===== src/rtl/ripple_carry_adder_pkg.sv =====
// rtl/ripple_carry_adder_pkg.sv - shared constants and reference model for the ripple-carry adder
//
// Purpose:
//   Holds the default and maximum operand widths used by ripple_carry_adder,
//   plus a behavioural reference function that returns the exact
//   (width+1)-bit result of a + b + cin for any supported width.
//
// Contents:
//   RCA_DEFAULT_WIDTH  default operand width
//   RCA_MAX_WIDTH      widest operand width the adder supports
//   rca_ref_sum()      reference {carry, sum} for the low 'width' bits of a and b
package ripple_carry_adder_pkg;

    localparam int RCA_DEFAULT_WIDTH = 4;
    localparam int RCA_MAX_WIDTH     = 32;

    // Returns {carry_out, sum} in the low width+1 bits; upper bits are zero.
    // Operand bits above 'width' are ignored so callers may pass wider values.
    function automatic logic [RCA_MAX_WIDTH:0] rca_ref_sum(
        input logic [RCA_MAX_WIDTH-1:0] op_a,
        input logic [RCA_MAX_WIDTH-1:0] op_b,
        input logic                     cin,
        input int                       width
    );
        logic [RCA_MAX_WIDTH:0]   res_mask;
        logic [RCA_MAX_WIDTH-1:0] op_mask;
        logic [RCA_MAX_WIDTH:0]   full;
        res_mask = {(RCA_MAX_WIDTH + 1){1'b1}} >> (RCA_MAX_WIDTH - width);
        op_mask  = res_mask[RCA_MAX_WIDTH:1];
        full     = {1'b0, op_a & op_mask}
                 + {1'b0, op_b & op_mask}
                 + {{RCA_MAX_WIDTH{1'b0}}, cin};
        return full & res_mask;
    endfunction

endpackage


===== src/rtl/ripple_carry_adder_full_adder.sv =====
// rtl/ripple_carry_adder_full_adder.sv - single-bit combinational full adder
//
// Purpose:
//   One stage of the ripple-carry chain. Purely combinational.
//
// Ports:
//   a, b  input   operand bits
//   cin   input   carry in from the previous stage
//   s     output  sum bit
//   cout  output  carry out to the next stage
module full_adder
    import ripple_carry_adder_pkg::*;
(
    input  logic a,
    input  logic b,
    input  logic cin,
    output logic s,
    output logic cout
);

    logic half_sum;

    // Propagate term shared by the sum and the carry equations.
    assign half_sum = a ^ b;
    assign s        = half_sum ^ cin;
    assign cout     = (a & b) | (cin & half_sum);

endmodule


===== src/rtl/ripple_carry_adder.sv =====
// rtl/ripple_carry_adder.sv - parameterised ripple-carry adder with registered result
//
// Purpose:
//   Adds two unsigned WIDTH-bit operands plus a carry-in through a chain of
//   full_adder stages and registers the sum and carry-out, giving one cycle
//   of latency with no combinational input-to-output path.
//
// Parameters:
//   WIDTH     operand/sum width, 1..RCA_MAX_WIDTH (default RCA_DEFAULT_WIDTH)
//
// Ports:
//   clk       input   rising-edge clock
//   rst_n     input   asynchronous active-low reset, clears all outputs
//   a, b      input   unsigned addends
//   carryin   input   carry into bit 0
//   sum       output  registered (a + b + carryin) mod 2^WIDTH
//   carryout  output  registered carry out of bit WIDTH-1
//   overflow  output  registered signed overflow, only when
//                     RIPPLE_CARRY_ADDER_OVERFLOW_EN is defined
//
// Build option:
//   RIPPLE_CARRY_ADDER_OVERFLOW_EN  adds the overflow port and its register.
module ripple_carry_adder
    import ripple_carry_adder_pkg::*;
#(
    parameter int WIDTH = RCA_DEFAULT_WIDTH
) (
    input  logic             clk,
    input  logic             rst_n,
    input  logic [WIDTH-1:0] a,
    input  logic [WIDTH-1:0] b,
    input  logic             carryin,
    output logic [WIDTH-1:0] sum,
    output logic             carryout
`ifdef RIPPLE_CARRY_ADDER_OVERFLOW_EN
    ,
    output logic             overflow
`endif
);

    // Reject unsupported widths while elaborating rather than building a
    // silently truncated adder.
    if (WIDTH < 1 || WIDTH > RCA_MAX_WIDTH) begin : g_width_check
        $fatal(1, "ripple_carry_adder: WIDTH=%0d outside 1..%0d", WIDTH, RCA_MAX_WIDTH);
    end

    // c[i] is the carry into bit i; c[WIDTH] is the final carry out.
    logic [WIDTH:0]   c;
    logic [WIDTH-1:0] s;

    assign c[0] = carryin;

    for (genvar i = 0; i < WIDTH; i++) begin : g_bit
        full_adder u_fa (
            .a    (a[i]),
            .b    (b[i]),
            .cin  (c[i]),
            .s    (s[i]),
            .cout (c[i+1])
        );
    end

    logic [WIDTH-1:0] sum_d;
    logic [WIDTH-1:0] sum_q;
    logic             carryout_d;
    logic             carryout_q;

    always_comb begin
        sum_d      = s;
        carryout_d = c[WIDTH];
    end

    always_ff @(posedge clk or negedge rst_n) begin
        if (!rst_n) begin
            sum_q      <= '0;
            carryout_q <= 1'b0;
        end else begin
            sum_q      <= sum_d;
            carryout_q <= carryout_d;
        end
    end

    assign sum      = sum_q;
    assign carryout = carryout_q;

`ifdef RIPPLE_CARRY_ADDER_OVERFLOW_EN
    logic overflow_d;
    logic overflow_q;

    // Signed overflow: the carry into the sign bit differs from the carry out
    // of it. For WIDTH=1, c[0] is carryin, which keeps the rule consistent.
    always_comb begin
        overflow_d = c[WIDTH] ^ c[WIDTH-1];
    end

    always_ff @(posedge clk or negedge rst_n) begin
        if (!rst_n) begin
            overflow_q <= 1'b0;
        end else begin
            overflow_q <= overflow_d;
        end
    end

    assign overflow = overflow_q;
`endif

endmodule


===== config.mk =====
export PLATFORM = ihp-sg13g2
export DESIGN_NAME = ripple_carry_adder
export DESIGN_NICKNAME = d
export VERILOG_FILES = /design/src/rtl/ripple_carry_adder_pkg.sv /design/src/rtl/ripple_carry_adder_full_adder.sv /design/src/rtl/ripple_carry_adder.sv
export SDC_FILE = /design/constraint.sdc
export NUM_CORES = 1
export LEC_CHECK = 0
export BUFFER_PORTS_ARGS = -buffer_cell sg13g2_buf_2
export CAP_MARGIN = 30
export CORE_AREA = 18 18 81 84
export DETAILED_ROUTE_END_ITERATION = 16
export DIE_AREA = 0 0 99 102
export GPL_TIMING_DRIVEN = 0
export PLACE_DENSITY_LB_ADDON = 0.12
export RECOVER_POWER = 25
export SLEW_MARGIN = 40
export SYNTH_ARGS = -nofsm -noshare
export SYNTH_HDL_FRONTEND = slang
export SYNTH_HIERARCHICAL = 1
export SYNTH_SLANG_ARGS = --single-unit

===== constraint.sdc =====
create_clock -name clk -period 0.9 [get_ports clk]
set_input_delay 0.09 -clock clk [delete_from_list [all_inputs] [get_ports clk]]
set_output_delay 0.09 -clock clk [all_outputs]
set_load 0.03 [all_outputs]

## Word-level counts from Yosys, hierarchy flattened

Cells that the tools add are included.

- Flip-flop bits (word level): 5
- Input bits: 11
- Output and inout bits: 5
- Word-level logic and storage cells: 22

- Bitwise gates (word level): 20

Operator list:

| cell | count |
|---|---|
| 1-bit AND | 8 |
| 1-bit XOR | 8 |
| 1-bit OR | 4 |

## Logic depth before layout (Yosys ltp)

Gate-level depths: netlist (run 1).

- Word-level depth: 9
- Gate-level depth with buffers: 8
- Gate-level depth less buffers: 8

## Modules after synthesis

The synthesis (run 1) kept the hierarchy.

Modules (own cells, without submodules):

| module | instances | cells each | area an instance (µm²) |
|---|---|---|---|
| ripple_carry_adder | 1 | 5 | 244.9 |
| full_adder | 4 | 5 | 52.6 |

## Worst setup path before layout (run 1)

No wires, ideal clock.

- Path kind: input -> register
- Start: in carryin
- End: reg sum_q[3], in the netlist sum[3]
- Library setup time: 127 ps
- Arrival time: 834 ps
- Slack: -61 ps
- Cell stages on the path: 8
- Path buffers: 0
- Cell sequence: a21oi_1 -> nor2_1 -> a21oi_1 -> nor2_1 -> a21oi_1 -> nor2_1 -> xnor2_1 -> xnor2_1

- Cells in the longest elaborated chain, start to end: 7

Ends and longest elaborated chain:

| what | RTL line | source |
|---|---|---|
| from (decl) | ripple_carry_adder.sv:32 | `input logic carryin,` |
| 1-bit AND | ripple_carry_adder_full_adder.sv:26 | `assign cout = (a & b) \| (cin & half_sum);` |
| 1-bit OR | ripple_carry_adder_full_adder.sv:26 |  |
| named net c[1] | ripple_carry_adder.sv:48 | `logic [WIDTH:0] c;` |
| 1-bit AND | ripple_carry_adder_full_adder.sv:26 |  |
| 1-bit OR | ripple_carry_adder_full_adder.sv:26 |  |
| named net c[2] | ripple_carry_adder.sv:48 |  |
| 1-bit AND | ripple_carry_adder_full_adder.sv:26 |  |
| 1-bit OR | ripple_carry_adder_full_adder.sv:26 |  |
| named net c[3] | ripple_carry_adder.sv:48 |  |
| 1-bit XOR | ripple_carry_adder_full_adder.sv:25 | `assign s = half_sum ^ cin;` |
| named net s[3] | ripple_carry_adder.sv:49 | `logic [WIDTH-1:0] s;` |
| to (signal assigned) | ripple_carry_adder.sv:78 | `sum_q <= sum_d;` |
| to (decl) | ripple_carry_adder.sv:64 | `logic [WIDTH-1:0] sum_q;` |

The timed path passes the listed nets, and every way through them passes these cells.

## Final worst setup path (run 1)

Ends and elaborated chain as after synthesis.

==> impl_metrics.ini, run 1 <==
[place]
dp_slack_ps = -186
place_hpwl_um = 822
gp_congestion = 0.473
numPortBuffers = 15

[floorplan]
io_pins = 16
die-area_mm2 = 0.0101
rows = 17
tap_cells = 0
start_util_pct = 11.4
die_x_um = 99
core_mm2 = 0.00401
die_h_um = 102

[global_routing]
track_usage_pct = 1.50
grt_max_degree = 6
antenna_found_initial = 0
grt_first_pass_wirelength_um = 1470
grt_overflow = 0
gr-usage-metal4_pct = 0
grt_pass1_vias = 231
grt_util_metal3_pct = 2.68
busiest_layer = Metal2
grt_use_metal2_pct = 3.39

[clock_tree]
h-tree-depth = 1
numCtsBuffers = 3
cts.sinks = 5
clk_path_buf_depth = 2
postCtsHoldBufs = 0
cts_root_buffer = buf_2
cts_tree = built
clk_pin_slew_ps = 40

[layout]
syn2layout_area_growth_pct = 46.2
antenna_cells = 0
finish.utilization_pct = 16.6
finalNetCount = 59
layout-drive-gt1-share_pct = 46.8

[timing]
rsz0062_at_grt = false
hold_viol = 0
slew_headroom_pct = 94.5
setup_ws_ps = 64.0
fin_crit_sh_pct = 92.9
fanout_violations = 0
final_max_slew_viol_count = 0
period_minus_slack_ps = 836
tightest_slew_ps = 138
fmax_ghz = 1.20
setup_violations = 0

[worst_setup_path]
worst-path-buf-inv = 1
slowest_delay_ps = 110
path_delay_family = simple AND/OR/NAND/NOR gates
worstSetupPathType = primary input to flop
crit_path_start = carryin
cpMostUsedCell = nor2_2
cp-end-kind = flop
critical_path_peak_fanout = 3
critPathArrivalTime_ps = 850
slowest_stage = xnor2_1
path_cells = buf_2 > a21oi_1 > nor2_2 > a21oi_2 > nor2_2 > a21oi_2 > nor2_2 > xnor2_1 > xnor2_1
crit_path_start_kind = primary input
critPathRequiredTime_ps = 920

[detailed_routing]
wl_per_cell_um = 21.4
drtIter0Drc = 13
routed_via_density = 4.87
vias = 229
ant_nets = 0
first_pass_iters = 2
drcViolationCount = 0
drt_wl_total_um = 1010

[min_path]
hp-class = primary input to flop
hp-start = a[3]

[synthesis]
syn_area_um2 = 455
ys_seq_area_share_pct = 53.8
synth_nets = 36
synthDistinctLibCells = 4
syn_inst = 25
yosys_register_bits = 5
yosys_warnings = 7
syn_avg_cell_area_um2 = 18.2

[power_and_ir_drop]
vdd_drop_max_v = 0.000512
cellPowerDensity_mw_per_mm2 = 913
p_leak_uw = 0.209

[flow_run]
drv_cap = 0

[run_status]
status = finished, final reports clean
==> cells in the mapped netlist <==
cell type  n  area, um2
a21oi_1    4       36.3
dfrbpq_1   5        245
nor2_1     8       58.1
xnor2_1    8        116
==> placed cells by master (no fill, tap or decap) <==
| cell type | n |
|---|---|
| dfrbpq_1 | 5 |
| buf_2 | 17 |
| xnor2_1 | 8 |
| inv_1 | 1 |
| nor2_2 | 3 |
| a21oi_1 | 2 |
| buf_1 | 4 |
| a21oi_2 | 2 |
| nor2_1 | 5 |
==> sequential cells by signal (all words and copies together), names as in the netlist <==
name,cells
carryout,1
sum,4
==> metrics by stage <==
stage | setup TNS, ps | cell area (um2) | cells | hold WS [ps] | power, uW
2_1_floorplan | 0 | 463 | 25 | 174 | 422
5_1_grt | 0 | 666 | 47 | 109 | 635
4_1_cts | 0 | 635 | 44 | 110 | 607
3_5_place_dp | -279 | 599 | 40 | 262 | 480
3_3_place_gp | -240 | 599 | 40 | 262 | 480
6_report | 0 | 666 | 47 | 102 | 608
==> report_power, final <==
part           switching (uW)  internal [uW]
Combinational            79.5           57.5
Clock                    57.2           68.7
Sequential               4.32            341
Total                     141            467
==> logic make-up after synthesis <==
logic type	share of synthesized area (%)
AOI/OAI and AO/OA	7.97
xor gates and xnor gates	25.5
DFF	53.8
and+or+nand+nor	12.7
==> area by class of cell <==
cell class	instances	area, um2
sequential	5	245
clock buffer	3	27.2
clock inverter	1	5.44
fill	307	3340
timing repair buffer	18	156
multi-input combinational	20	232
==> worst paths after layout <==
check,to,cells past startpoint
setup / recovery,sum[3],9
max in group asynchronous,sum[3],1
hold / removal,sum[3],2
min in group asynchronous,sum[1],1
==> repair_timing <==
action,in CTS,in global routing
gates cloned,0,0
resized for setup,1,2
pin swaps,0,5
setup buffers,0,3
setup endpoints to repair,1,1
==> metal layers <==
layer	up-vias	wire length, um	part of all wire [%]
Metal5	-	0	0
Metal4	0	0	0
Metal3	0	545	54
Metal2	102	461	46
Metal1	127	-	-
(Power assumes the default switching activity.)
==> run 2, diff against run 1 <==
Settings changed: ABC_CLOCK_PERIOD_IN_PS set to 900, SETUP_SLACK_MARGIN set to 0.4.
==> impl_metrics.ini, run 2 (synthesis gave the netlist of run 1 again) <==
[clock_tree]
cts_tree = built
h-tree-depth = 1
cts.sinks = 5
cts_root_buffer = buf_2
numCtsBuffers = 3
postCtsHoldBufs = 0
clk_path_buf_depth = 2
clk_pin_slew_ps = 40

[layout]
layout-drive-gt1-share_pct = 48.1
syn2layout_area_growth_pct = 83.3
fin_cells = 52
final_cell_mix = buf_2 (10), buf_1 (9), xnor2_1 (8), buf_8 (6), nor2_1 (5)
nFillCells = 299
stdcell_area_um2 = 835
largest_register_ffs = 4
mostFrequentLayoutCell = buf_2
finalNetCount = 64
antenna_cells = 0

[detailed_routing]
routed_via_density = 4.23
first_pass_iters = 2
wl_per_cell_um = 19.8
drtIter0Drc = 11
ant_nets = 0
wl_metal2_um = 688
drt_wl_total_um = 1030
metal4_length_um = 0
wl_metal3_um = 340
drcViolationCount = 0
vias = 220

[timing]
fmax_ghz = 1.28
rsz0062_at_grt = true
fanout_violations = 0
setup_violations = 0
fin_crit_sh_pct = 86.6
slew_headroom_pct = 94.5
period_minus_slack_ps = 780
final_max_slew_viol_count = 0
setup_ws_ps = 120
hold_viol = 0
tightest_slew_ps = 137
holdWs_ps = 116

[worst_setup_path]
cp-end-kind = flop
critPathArrivalTime_ps = 790
crit_path_start_kind = primary input
cpMostUsedCell = buf_1
worstSetupPathType = primary input to flop
critical_path_peak_fanout = 3
slowest_delay_ps = 100
slowest_stage = xnor2_1
critPathRequiredTime_ps = 920
path_cells = buf_16 > a21oi_2 > nor2_2 > buf_1 > buf_1 > buf_1 > buf_1 > buf_1 > xnor2_1 > xnor2_1

[floorplan]
tap_cells = 0
rows = 17
core_mm2 = 0.00401
die_x_um = 99
io_pins = 16
die-area_mm2 = 0.0101
start_util_pct = 11.4
die_h_um = 102

[place]
dp_cells = 40
numPortBuffers = 15
dp_slack_ps = -125
gp_congestion = 0.457
dpl_cell_area_um2 = 619

[min_path]
hp-class = primary input to flop
hold_depth = 2

[power_and_ir_drop]
vdd_drop_max_v = 0.00880
p_leak_uw = 0.203
cellPowerDensity_mw_per_mm2 = 813

[global_routing]
grt_first_pass_wirelength_um = 1710
antenna_found_initial = 0
track_usage_pct = 1.72
grt_overflow = 0
grt_max_degree = 6
grt_pass1_vias = 257

[flow_run]
drv_cap = 0

[run_status]
status = finished, final reports clean
==> run 2: cell types whose count changed in the layout (fill, tap and decap cells not counted), sizes merged <==
cell  change
buf       +5
==> run 2: final timing paths <==
kind                        from  endpoint  slack [ps]
setup / recovery            b[0]    sum[1]         120
hold / removal              a[1]    sum[1]         120
max in group asynchronous  rst_n  carryout         660
min in group asynchronous  rst_n    sum[2]         220
==> run 2: repair_timing <==
item                       in CTS  in global routing
gates resized for setup        13                  2
pin swaps                       8                  0
setup endpoints to repair       9                  9
setup buffers                   8                  0
==> run 2: layout make-up <==
cell class,count,area (um2),share of cell area [%]
Sequential cell,5,249,29.8
Clock buffer,3,27.2,3.26
Timing Repair Buffer,23,316,37.8
Multi-Input combinational cell,20,238,28.5
Clock inverter,1,5.44,0.652
==> run 2: power breakdown <==
group	internal [uW]	switching, uW
combinational	120	81.4
sequential	345	12.4
clock	68.5	51.2
==> run 2: critical path, delay by kind of cell <==
family | cells | cell delay (ps)
xor gates and xnor gates | 2 | 190
buffers and inverters | 6 | 390
and+or+nand+nor | 1 | 80
AOI/OAI and AO/OA | 1 | 50
==> run 2: per-stage QoR <==
step / TNS (ps) / utilization [%] / power [uW]
3_5_place_dp: -162 / 15.4 / 485
2_1_floorplan: 0 / - / 425
5_1_grt: 0 / 20.8 / 716
3_3_place_gp: -140 / 15.4 / 484
4_1_cts: 0 / 20.8 / 683
6_report: 0 / 20.8 / 679
==> run 2: routing by layer <==
metal	GRT usage, %	part of all wire [%]	up-vias
Metal1	-	-	137
Metal2	4.89	67	83
Metal3	2.27	33	0
Metal4	0	0	0
Metal5	0	0	-
